`src/rtl/systolic_sequencer.sv`:
```
`default_nettype none
// +--------------------------------------------------------------------+
// | systolic_sequencer                                                 |
// | Sequences one matrix tile: clears the array, streams A/B operand   |
// | vectors from the buffers and skews each lane onto the array edges. |
// | Rev 1.0                                                            |
// +--------------------------------------------------------------------+
module systolic_sequencer #(
  parameter int WIDTH      = 16,
  parameter int ARR_HEIGHT = 4,
  parameter int ARR_WIDTH  = 4,
  parameter int ADDR_W     = 8
) (
  input  logic                        clk,
  input  logic                        reset,
  input  logic                        start,
  input  logic                        abort,
  input  logic [ADDR_W-1:0]           k_len,
  input  logic [1:0]                  simd_in,
  output logic                        a_rd_en,
  output logic [ADDR_W-1:0]           a_rd_addr,
  output logic                        b_rd_en,
  output logic [ADDR_W-1:0]           b_rd_addr,
  input  logic [ARR_HEIGHT*WIDTH-1:0] a_rd_data,
  input  logic [ARR_WIDTH*WIDTH-1:0]  b_rd_data,
  output logic [ARR_HEIGHT*WIDTH-1:0] arr_in_a,
  output logic [ARR_WIDTH*WIDTH-1:0]  arr_in_b,
  output logic                        arr_clear,
  output logic [1:0]                  arr_simd,
  output logic                        busy,
  output logic                        done,
  output logic                        c_valid
);

  // Drain covers read latency, the longest skew path and the final accumulate.
  localparam logic [ADDR_W:0] c_drain_len = (ADDR_W+1)'(ARR_HEIGHT + ARR_WIDTH);
  localparam logic [ADDR_W:0] c_cnt_one   = (ADDR_W+1)'(1);

  typedef enum logic [2:0] {
    S_IDLE  = 3'd0,
    S_CLEAR = 3'd1,
    S_FEED  = 3'd2,
    S_DRAIN = 3'd3,
    S_DONE  = 3'd4
  } state_t;

  state_t            state_q;
  logic [ADDR_W:0]   cnt_q;
  logic [ADDR_W-1:0] klen_q;
  logic [ADDR_W-1:0] addr_q;
  logic              rd_en_q;
  logic              clear_q;
  logic              busy_q;
  logic              done_q;
  logic [1:0]        simd_q;
  logic              vtag_q;
  logic              w_flush;

  assign w_flush = abort && (state_q != S_IDLE);

  always_ff @(posedge clk or posedge reset) begin
    if (reset) begin
      state_q <= S_IDLE;
      cnt_q   <= '0;
      klen_q  <= '0;
      addr_q  <= '0;
      rd_en_q <= 1'b0;
      clear_q <= 1'b0;
      busy_q  <= 1'b0;
      done_q  <= 1'b0;
      simd_q  <= 2'b00;
    end else if (w_flush) begin
      state_q <= S_IDLE;
      cnt_q   <= '0;
      rd_en_q <= 1'b0;
      clear_q <= 1'b1;
      busy_q  <= 1'b0;
      done_q  <= 1'b0;
    end else begin
      clear_q <= 1'b0;
      unique case (state_q)
        S_IDLE: begin
          if (start && !abort) begin
            busy_q <= 1'b1;
            simd_q <= simd_in;
            if (k_len != '0) begin
              klen_q  <= k_len;
              clear_q <= 1'b1;
              state_q <= S_CLEAR;
            end else begin
              done_q  <= 1'b1;
              state_q <= S_DONE;
            end
          end
        end
        S_CLEAR: begin
          state_q <= S_FEED;
          rd_en_q <= 1'b1;
          addr_q  <= '0;
          cnt_q   <= c_cnt_one;
        end
        S_FEED: begin
          // cnt_q counts reads already issued, so k_len never needs to wrap.
          if (cnt_q == {1'b0, klen_q}) begin
            state_q <= S_DRAIN;
            rd_en_q <= 1'b0;
            cnt_q   <= c_cnt_one;
          end else begin
            addr_q <= cnt_q[ADDR_W-1:0];
            cnt_q  <= cnt_q + c_cnt_one;
          end
        end
        S_DRAIN: begin
          if (cnt_q == c_drain_len) begin
            state_q <= S_DONE;
            done_q  <= 1'b1;
            cnt_q   <= '0;
          end else begin
            cnt_q <= cnt_q + c_cnt_one;
          end
        end
        S_DONE: begin
          state_q <= S_IDLE;
          done_q  <= 1'b0;
          busy_q  <= 1'b0;
        end
        default: state_q <= S_IDLE;
      endcase
    end
  end

  // Tag marks the cycle in which rd_data holds a genuine operand vector.
  always_ff @(posedge clk or posedge reset) begin
    if (reset) vtag_q <= 1'b0;
    else       vtag_q <= rd_en_q && !w_flush;
  end

  generate
    for (genvar i = 0; i < ARR_HEIGHT; i++) begin : g_a_lane
      if (i == 0) begin : g_direct
        assign arr_in_a[WIDTH-1:0] = vtag_q ? a_rd_data[WIDTH-1:0] : '0;
      end else begin : g_skew
        logic [WIDTH:0] stage_q [i];
        always_ff @(posedge clk or posedge reset) begin
          if (reset) begin
            for (int s = 0; s < i; s++) stage_q[s] <= '0;
          end else begin
            stage_q[0] <= {vtag_q && !w_flush, a_rd_data[i*WIDTH +: WIDTH]};
            for (int s = 1; s < i; s++)
              stage_q[s] <= {stage_q[s-1][WIDTH] && !w_flush, stage_q[s-1][WIDTH-1:0]};
          end
        end
        assign arr_in_a[i*WIDTH +: WIDTH] = stage_q[i-1][WIDTH] ? stage_q[i-1][WIDTH-1:0] : '0;
      end
    end

    for (genvar j = 0; j < ARR_WIDTH; j++) begin : g_b_lane
      if (j == 0) begin : g_direct
        assign arr_in_b[WIDTH-1:0] = vtag_q ? b_rd_data[WIDTH-1:0] : '0;
      end else begin : g_skew
        logic [WIDTH:0] stage_q [j];
        always_ff @(posedge clk or posedge reset) begin
          if (reset) begin
            for (int s = 0; s < j; s++) stage_q[s] <= '0;
          end else begin
            stage_q[0] <= {vtag_q && !w_flush, b_rd_data[j*WIDTH +: WIDTH]};
            for (int s = 1; s < j; s++)
              stage_q[s] <= {stage_q[s-1][WIDTH] && !w_flush, stage_q[s-1][WIDTH-1:0]};
          end
        end
        assign arr_in_b[j*WIDTH +: WIDTH] = stage_q[j-1][WIDTH] ? stage_q[j-1][WIDTH-1:0] : '0;
      end
    end
  endgenerate

  assign a_rd_en   = rd_en_q;
  assign b_rd_en   = rd_en_q;
  assign a_rd_addr = addr_q;
  assign b_rd_addr = addr_q;
  assign arr_clear = clear_q;
  assign arr_simd  = simd_q;
  assign busy      = busy_q;
  assign done      = done_q;
  assign c_valid   = done_q;

endmodule
`default_nettype wire

```
`config.mk`:
```
export PLATFORM = asap7
export DESIGN_NAME = systolic_sequencer
export DESIGN_NICKNAME = d
export VERILOG_FILES = /design/src/rtl/systolic_sequencer.sv
export SDC_FILE = /design/constraint.sdc
export NUM_CORES = 1
export LEC_CHECK = 0
export BUFFER_PORTS_ARGS = -buffer_cell BUFx4_ASAP7_75t_R
export CAP_MARGIN = 25
export CORE_ASPECT_RATIO = 0.75
export CORE_MARGIN = 1
export CORE_UTILIZATION = 30
export CORNER = TC
export CTS_BUF_LIST = BUFx8_ASAP7_75t_R
export DETAILED_ROUTE_END_ITERATION = 8
export GPL_TIMING_DRIVEN = 0
export SYNTH_ARGS = -nofsm -noshare
export SYNTH_HDL_FRONTEND = slang
export SYNTH_SLANG_ARGS = --single-unit
```
`constraint.sdc`:
```
# times in ps, capacitances in fF
create_clock -name clk -period 795 [get_ports clk]
set_input_delay 79.5 -clock clk [delete_from_list [all_inputs] [get_ports clk]]
set_output_delay 79.5 -clock clk [all_outputs]
set_load 1 [all_outputs]
```
==> impl_metrics.csv, run 1 <==
group,metric,value,unit
synth,synth.most_common_cell,"DFFASRHQNx1",
clock_network,cts_root_buf,"BUFx8",
layout,area_growth,49.38,%
critical_path,end_kind,"output port",
critical_path,path_class,"reg2out",
synth,ys_seq_elements,230,
global_routing,grt_pass1_wl,3.861,mm
layout,nNetsFinal,1429,
power,pwr_density_cell,5115,mW/mm^2
floorplanning,io_pins,294,
sta,worst_pin_slew,87.78,ps
sta,setup_viol,0,
layout,drive_gt1_frac,0.4215,
power,p_leak,134.0,nW
critical_path,r2r_slack,486,ps
synth,yosys-top-cells-area,"DFFASRHQNx1, NOR2x1, INVx1, AND2x2, BUFx2",
layout,multi_input_area,24.07,sq um
routing,wire_per_inst,1.767,um
clock_network,htree_levels,1,
sta,fmax,2837,MHz
critical_path,startpoint_type,"flip-flop",
global_routing,track_usage,0.06252,
synth,synth_top_cell_by_area,"DFFASRHQNx1",
flow_run,drv_cap,0,
placement,portBuffers,292,
synth,syn_area,119.8,sq um
synth,synth_seq_area_share,0.7275,
power,p_total,0.9157,mW
power,vdd_ir_drop_max,0.001709,V
global_routing,grt_max_degree,60,
sta,finalSetupTns,0,ps
synth,synth_top_flop_cell,"DFFASRHQNx1",
floorplanning,start_util,0.3063,
layout,num-fill-cells,1923,
floorplanning,die_h,19.31,um
critical_path,r2r-end,"cnt_q[7]",
synth,ys_types,35,
global_routing,grt_overflow,0,
layout,diodes,0,
routing,detail-route-antenna-nets,0,
floorplanning,core,391.3,sq um
critical_path,crit_fanout,10,
clock_network,cts_resized,0,
layout,regArea,87.19,sq um
routing,finalWirelength,2.528,mm
sta,hold_viol_final,0,
synth,ys_async_sr_fraction,1.000,
critical_path,arrival,273,ps
global_routing,grt_pass1_vias,7630,
clock_network,clk_latency,84,ps
floorplanning,die_w,25.08,um
sta,fin_skew,6.252,ps
critical_path,worstPathRequired,716,ps
sta,hold_slack,14.75,ps
synth,ys_top_cells_by_count,"DFFASRHQNx1, INVx1, NOR2x1, AND2x2, BUFx2",
routing,first_pass_iters,3,
routing,via_per_inst,5.398,
clock_network,numCtsBuffers,27,
sta,min_period,352.5,ps
outcome,status,"finished, final reports clean",
critical_path,reg2reg_from,"state_q[0]",
routing,drc,0,
clock_network,clk_path_buf_depth,3,
sta,slew_headroom,0.7257,
hold_path,hold_class,"in2async",
routing,drt_iter0_drc,161,
placement,dp_hpwl,1.976,mm
floorplanning,fp-row-count,63,
sta,rsz0062_at_grt,"false",
sta,slew_violations,0,
critical_path,r2r_cells,7,
synth,synth_top_area_share,0.7275,
clock_network,cts_tree,"built",
clock_network,clk_pin_slew,16,ps
sta,final.period_utilization,0.4434,
clock_network,cts_sinks,230,
routing,vias,7725,
synth,synth_warnings,1,
floorplanning,die-area,484.3,sq um
synth,synth_cells,637,
layout,fin_util,0.4575,
placement,place_congestion,0.6241,
synth,avgSynthCellArea,0.1881,sq um
## cells by family after synthesis
logic type / count (synthesis) / share of synthesized area
AOI/OAI and AO/OA: 53 / 0.05231
xor gates and xnor gates: 11 / 0.01496
buffers and inverters: 162 / 0.07129
DFF: 230 / 0.7275
other: 1 / 0.0003650
and+or+nand+nor: 180 / 0.1336
## worst max-delay path, stage by stage (launching register included)
cell and delay [ps]:
DFFASRHQNx1 64, INVx1 35, BUFx2 41, AND2x2 25
BUFx4 23
## layer usage
layer  share of wire  wire length, um  GRT usage
M2              0.32              807     0.1219
M3              0.48             1211     0.1259
M4              0.13              320    0.03600
M5             0.075              189    0.02469
M6                 0                0          0
M7                 0                0          0
## metrics by stage
step	std cells	worst slack (ps)	area, sq um
after CTS	1410	428.0	177.5
after floorplan	866	82.59	129.9
after global routing	1431	421.0	179.0
final	1431	442.5	179.0
after detailed placement	1288	472.3	165.1
after global placement	1284	-109.8	163.3
## repair_timing
| item | 4_1_cts | 5_1_grt |
|---|---|---|
| setup endpoints to repair | 0 | 0 |
| setup buffers | 0 | 0 |
| endpoints found under the hold margin | 75 | 21 |
| hold buffers | 75 | 21 |
## state kept, by name (all words and copies together) (netlist names)
name                     flops
vtag_q                       1
busy                         1
c_valid                      1
arr_clear                    1
cnt_q                        9
state_q                      3
a_rd_en                      1
g_a_lane.g_skew.stage_q     99
klen_q                       8
g_b_lane.g_skew.stage_q     96
arr_simd                     2
a_rd_addr                    8
## final cells by class
type                            count  share of cell area
Clock inverter                     11            0.003339
Timing Repair Buffer              392              0.2153
Buffer                             37             0.01702
Tap cell                          126             0.02052
Inverter                          125             0.03095
Clock buffer                       36             0.03518
Tie cell                          230             0.05619
Multi-Input combinational cell    244              0.1345
Sequential cell                   230              0.4870
## placed cells by master (no fill, tap or decap), types with 2 or more instances in the layout
cell type,Yosys,layout
AND3x1,3,3
NAND2x1,9,9
XOR2x2,7,7
BUFx8,0,36
AND4x1,2,2
OA211x2,6,6
BUFx2,29,125
INVx2,0,3
TIEHIx1,1,230
DFFASRHQNx1,230,230
BUFx6f,4,4
INVx1,124,130
BUFx24,0,4
XNOR2x2,2,2
OR4x1,3,3
OR5x1,2,2
AO21x1,8,8
AOI21x1,2,2
OAI22x1,8,8
BUFx4,0,292
NOR2x1,109,109
AND2x2,34,34
OA21x2,16,16
OR2x2,7,7
OAI21x1,8,8
OR3x1,7,7
BUFx3,4,4
## how the worst max path moves through the flow
stage                                   startpoint                        endpoint  slack [ps]
detailed placement                           abort                        cnt_q[7]         472
global placement                             reset  g_b_lane[3].g_skew.stage_q[38]        -110
global route        g_a_lane[2].g_skew.stage_q[16]                    arr_in_a[34]         421
floorplan                                    reset                    a_rd_addr[0]          83
CTS                 g_a_lane[2].g_skew.stage_q[16]                    arr_in_a[34]         428
finish                                      vtag_q                     arr_in_a[9]         443
## power breakdown
group	switching (mW)	internal [mW]	leakage, nW	total, mW
Combinational	0.142	0.174	84.1	0.316
Sequential	0.0161	0.310	40.8	0.326
Clock	0.118	0.155	9.08	0.273
Total	0.276	0.640	134	0.916
No activity file was read; power rests on OpenSTA's default activity.
==> run 2, diff against run 1 <==
==> constraint.sdc (replaced) <==
# times in ps, capacitances in fF
create_clock -name clk -period 350 [get_ports clk]
set_input_delay 35 -clock clk [delete_from_list [all_inputs] [get_ports clk]]
set_output_delay 35 -clock clk [all_outputs]
set_load 1 [all_outputs]
==> impl_metrics.csv, run 2 (synthesis results as in run 1) <==
group,metric,value,unit
floorplanning,die_h,19.31,um
global_routing,globalRoutem2Util,0.1310,
global_routing,track_usage,0.06800,
layout,num-fill-cells,1887,
global_routing,grt_busiest_layer,"M3",
clock_network,cts_tree,"built",
global_routing,grt_pass1_vias,8588,
global_routing,grt_util_m3,0.1430,
clock_network,cts_setup_buffers,0,
layout,largestRegisters,"g_a_lane.g_skew.stage_q (99), g_b_lane.g_skew.stage_q (96), cnt_q (9)",
power,pwr_density_cell,10790,mW/mm^2
layout,registers.top_by_ff_count,"g_a_lane.g_skew.stage_q",
global_routing,grt_overflow,0,
critical_path,arrival,274,ps
clock_network,clk_pin_slew,16,ps
routing,detail-route-antenna-nets,0,
sta,slew_headroom,0.4588,
routing,first_pass_iters,4,
critical_path,startpoint_type,"flip-flop",
layout,largest_reg_flops,99,
sta,worst_pin_slew,173.2,ps
sta,slew_violations,0,
sta,fin_skew,3.574,ps
global_routing,grt_pass1_wl,4.219,mm
layout,finalInstanceArea,193.3,sq um
placement,portBuffers,292,
critical_path,path_class,"reg2out",
sta,min_period,309.3,ps
sta,hold_slack,8.483,ps
critical_path,end_kind,"output port",
global_routing,grtUsagem4,0.03374,
sta,rsz0062_at_grt,"false",
routing,drt_iter0_drc,199,
layout,area_growth,61.29,%
floorplanning,fp-row-count,63,
clock_network,clk_latency,83,ps
clock_network,numCtsBuffers,27,
sta,setup_viol,0,
layout,final_cell_mix,"BUFx2, BUFx4, DFFASRHQNx1, TIEHIx1, INVx1",
global_routing,grt_max_degree,85,
placement,placed_area,164.3,sq um
placement,place_ws,46.55,ps
placement,dp_hpwl,1.921,mm
critical_path,crit_fanout,10,
routing,via_per_inst,5.329,
floorplanning,io_pins,294,
critical_path,critPathBufInv,3,
critical_path,cpPeakStageDelay,64,ps
sta,setup_ws,40.73,ps
floorplanning,die_w,25.08,um
sta,final.period_utilization,0.8836,
floorplanning,die-area,484.3,sq um
routing,drc,0,
power,p_leak,146.4,nW
sta,hold_viol_final,0,
hold_path,hold_class,"in2async",
clock_network,cts_sinks,230,
flow_run,drv_cap,0,
routing,finalWirelength,2.778,mm
critical_path,worstPathRequired,315,ps
critical_path,slowest_stage,"DFFASRHQNx1",
floorplanning,start_util,0.3063,
critical_path,critPathTopFamily,"buffers and inverters",
clock_network,clk_path_buf_depth,3,
placement,place_congestion,0.6038,
critical_path,path_cells,"INVx1 > BUFx2 > AND2x2 > BUFx4",
layout,nNetsFinal,1642,
routing,wire_per_inst,1.691,um
sta,finalSetupTns,0,ps
power,p_total,2.086,mW
routing,vias,8755,
layout,diodes,0,
layout,layout_commonest_cell,"BUFx2",
clock_network,htree_levels,1,
sta,fmax,3233,MHz
layout,drive_gt1_frac,0.5023,
clock_network,cts_root_buf,"BUFx8",
power,vdd_ir_drop_max,0.004397,V
floorplanning,core,391.3,sq um
outcome,status,"finished, final reports clean",
-- run 2: cell types whose count changed in the layout (fill, tap and decap cells not counted) --
cell / change
BUFx8: -4
INVx2: +2
INVx3: +2
INVx4: -1
BUFx2: +215
BUFx24: -2
-- run 2: repair_timing --
item,in CTS,in global routing
endpoints found under the hold margin,186,44
setup endpoints to repair,0,0
hold buffers,267,44
gates resized for setup,0,0
-- run 2: worst register-to-register path, delay by kind of cell (launching register included) --
family / cells / stage delay, ps
simple gates: 2 / 104
compound gates: 2 / 73
buf+inv: 1 / 27
flops: 1 / 83
-- run 2: power by group --
group / internal [mW] / leakage, nW / total (mW) / switching [mW]
clock: 0.317 / 8.23 / 0.584 / 0.267
combinational: 0.424 / 97.5 / 0.761 / 0.337
sequential: 0.705 / 40.8 / 0.741 / 0.0363
total: 1.45 / 146 / 2.09 / 0.640
-- run 2: layer usage --
metal / wire length (um) / vias to the layer above
M3: 1372 / 510
M1: - / 3364
M4: 313 / 210
M6: 0 / 0
M7: 0 / -
M2: 882 / 4671
M5: 210 / 0
-- run 2: worst paths after layout --
kind                                                      from                        endpoint  slack [ps]  cells after the start
worst max-delay path                                    vtag_q                     arr_in_a[0]          41                      4
worst min-delay path                                     reset   g_a_lane[2].g_skew.stage_q[7]           8                      4
worst max register to register                        cnt_q[1]                      state_q[2]          44                      5
worst min register to register  g_a_lane[2].g_skew.stage_q[24]   g_a_lane[2].g_skew.stage_q[7]          41                      1
max in group asynchronous                                reset  g_b_lane[2].g_skew.stage_q[21]         204                      5
min in group clk                                 a_rd_data[62]  g_a_lane[3].g_skew.stage_q[48]          11                      4
-- run 2: final cells by class --
class | count | area, sq um | share of cell area
plain buffers | 37 | 3.047 | 0.01576
clock inverters | 14 | 0.7436 | 0.003847
tie cells | 230 | 10.06 | 0.05204
flip-flops and latches | 230 | 87.19 | 0.4510
inverters | 125 | 5.570 | 0.02881
clock buffers | 32 | 5.599 | 0.02896
repair buffers | 605 | 53.35 | 0.2760
multi-input cells | 244 | 24.07 | 0.1245
well taps | 126 | 3.674 | 0.01901
-- run 2: stage by stage --
step,cells,utilization
3_3_place_gp,1284,0.4175
4_1_cts,1599,0.4858
6_report,1643,0.4940
3_5_place_dp,1286,0.4199
2_1_floorplan,866,-
5_1_grt,1643,0.4940
==> run 3, diff against run 2 <==
==> constraint.sdc (replaced) <==
# times in ps, capacitances in fF
create_clock -name clk -period 320 [get_ports clk]
set_input_delay 32 -clock clk [delete_from_list [all_inputs] [get_ports clk]]
set_output_delay 32 -clock clk [all_outputs]
set_load 1 [all_outputs]
==> impl_metrics.csv, run 3 (synthesis results as in run 1) <==
group,metric,value,unit
floorplanning,fp-row-count,63,
global_routing,grt_max_degree,83,
global_routing,grt_overflow,0,
sta,hold_viol_final,0,
placement,portBuffers,292,
critical_path,arrival,372,ps
sta,worst_pin_slew,164.1,ps
routing,finalWirelength,2.750,mm
sta,setup_viol,0,
floorplanning,start_util,0.3063,
critical_path,cpPeakStageDelay,55,ps
placement,dp_hpwl,1.918,mm
routing,wire_per_inst,1.673,um
outcome,status,"finished, final reports clean",
layout,area_growth,61.61,%
global_routing,grt_pass1_wl,4.175,mm
routing,first_pass_iters,3,
power,p_sw,0.7011,mW
power,pwr-share-comb,0.363,
clock_network,htree_levels,1,
routing,drt_iter0_drc,130,
placement,placed_area,164.3,sq um
layout,layout.cells.non_filler,1644,
sta,rsz0062_at_grt,"false",
critical_path,startpoint_type,"flip-flop",
layout,drive_gt1_frac,0.5007,
clock_network,clk_pin_slew,15,ps
global_routing,grt_pass1_vias,8579,
layout,finalInstanceArea,193.7,sq um
sta,slew_violations,0,
power,switching_share,0.3058,
clock_network,clk_path_buf_depth,3,
floorplanning,io_pins,294,
clock_network,cts_sinks,230,
routing,via_per_inst,5.280,
sta,fmax,3255,MHz
layout,diodes,0,
floorplanning,die-area,484.3,sq um
floorplanning,die_h,19.31,um
clock_network,cts_setup_buffers,0,
power,intPower,1.592,mW
layout,nNetsFinal,1642,
power,p_leak,146.7,nW
critical_path,path_class,"reg2reg",
critical_path,end_kind,"flip-flop",
placement,place_congestion,0.6014,
routing,vias,8680,
floorplanning,die_w,25.08,um
layout,fin_util,0.4950,
critical_path,path_cells,"BUFx3 > AND3x2 > OR5x1 > BUFx2 > OR3x1 > XOR2x2 > OA21x2",
hold_path,hold_class,"in2async",
clock_network,clk_latency,82,ps
clock_network,numCtsBuffers,27,
routing,detail-route-antenna-nets,0,
power,pwr_density_cell,11840,mW/mm^2
global_routing,track_usage,0.06716,
sta,final.period_utilization,0.9600,
placement,dp.cells,1286,
power,seq_power_share,0.354,
clock_network,cts_tree,"built",
sta,finalSetupTns,0,ps
flow_run,drv_cap,0,
layout,largest_reg_flops,99,
floorplanning,core,391.3,sq um
clock_network,cts_root_buf,"BUFx8",
power,vdd_ir_drop_max,0.004844,V
critical_path,slowest_stage,"DFFASRHQNx1",
sta,min_period,307.2,ps
layout,largestRegisters,"g_a_lane.g_skew.stage_q (99), g_b_lane.g_skew.stage_q (96), cnt_q (9)",
critical_path,worstPathRequired,385,ps
layout,final_cell_mix,"BUFx2, BUFx4, DFFASRHQNx1, TIEHIx1, INVx1",
critical_path,crit_fanout,9,
sta,slew_headroom,0.4871,
layout,layout_commonest_cell,"BUFx2",
sta,fin_skew,4.575,ps
layout,registers.top_by_ff_count,"g_a_lane.g_skew.stage_q",
power,pwr-share-clk,0.284,
routing,drc,0,
## run 3: power by group through the flow
| stage | logic [mW] | clock network, mW | registers [mW] |
|---|---|---|---|
| 3_3_place_gp | 0.763 | 0 | 0.828 |
| 3_5_place_dp | 0.771 | 0 | 0.826 |
| 5_1_grt | 0.876 | 0.693 | 0.815 |
| 2_1_floorplan | 0.450 | 0 | 0.823 |
| 6_report | 0.832 | 0.650 | 0.811 |
| 4_1_cts | 0.828 | 0.666 | 0.811 |
## run 3: repair_timing
item,4_1_cts,5_1_grt
hold buffers,267,44
gates resized for setup,0,1
setup endpoints to repair,0,30
hold endpoints to repair,182,44
## run 3: cell type report
type	instances	area [sq um]
fillers	1851	197.6
flip-flops and latches	230	87.19
repair buffers	605	53.35
multi-input cells	244	24.07
tie cells	230	10.06
clock buffers	33	5.774
inverters	125	5.584
well taps	126	3.674
plain buffers	37	3.047
clock inverters	14	0.9331
## run 3: routing by layer
layer / part of all wire / wire length [um] / global-route usage
M2: 0.31 / 864 / 0.1273
M3: 0.50 / 1385 / 0.1447
M4: 0.11 / 313 / 0.03276
M5: 0.068 / 186 / 0.02401
M6: 0 / 0 / 0
M7: 0 / 0 / 0
## run 3: critical path, delay by kind of cell (launching register included)
family / cells / cell delay [ps]
DFF: 1 / 55
buffers and inverters: 2 / 60
xor gates and xnor gates: 1 / 35
and+or+nand+nor: 3 / 115
AOI/OAI and AO/OA: 1 / 21
## run 3: worst paths after layout
kind	from	to	slack [ps]	cells past startpoint
setup / recovery	state_q[0]	cnt_q[5]	13	7
hold / removal	reset	g_a_lane[2].g_skew.stage_q[28]	6	4
setup reg to reg	state_q[0]	cnt_q[5]	13	7
hold reg to reg	g_a_lane[2].g_skew.stage_q[21]	g_a_lane[2].g_skew.stage_q[4]	42	1
max in group asynchronous	reset	g_b_lane[2].g_skew.stage_q[32]	171	5
min in group clk	a_rd_data[62]	g_a_lane[3].g_skew.stage_q[48]	8	4
## run 3: through the flow
stage	setup WS [ps]	hold WS, ps	power (mW)
6_report	12.80	6.347	2.293
5_1_grt	1.388	1.955	2.385
4_1_cts	5.720	-11.89	2.305
3_5_place_dp	15.15	44.55	1.597
3_3_place_gp	-9.810	44.50	1.591
2_1_floorplan	29.99	21.62	1.272
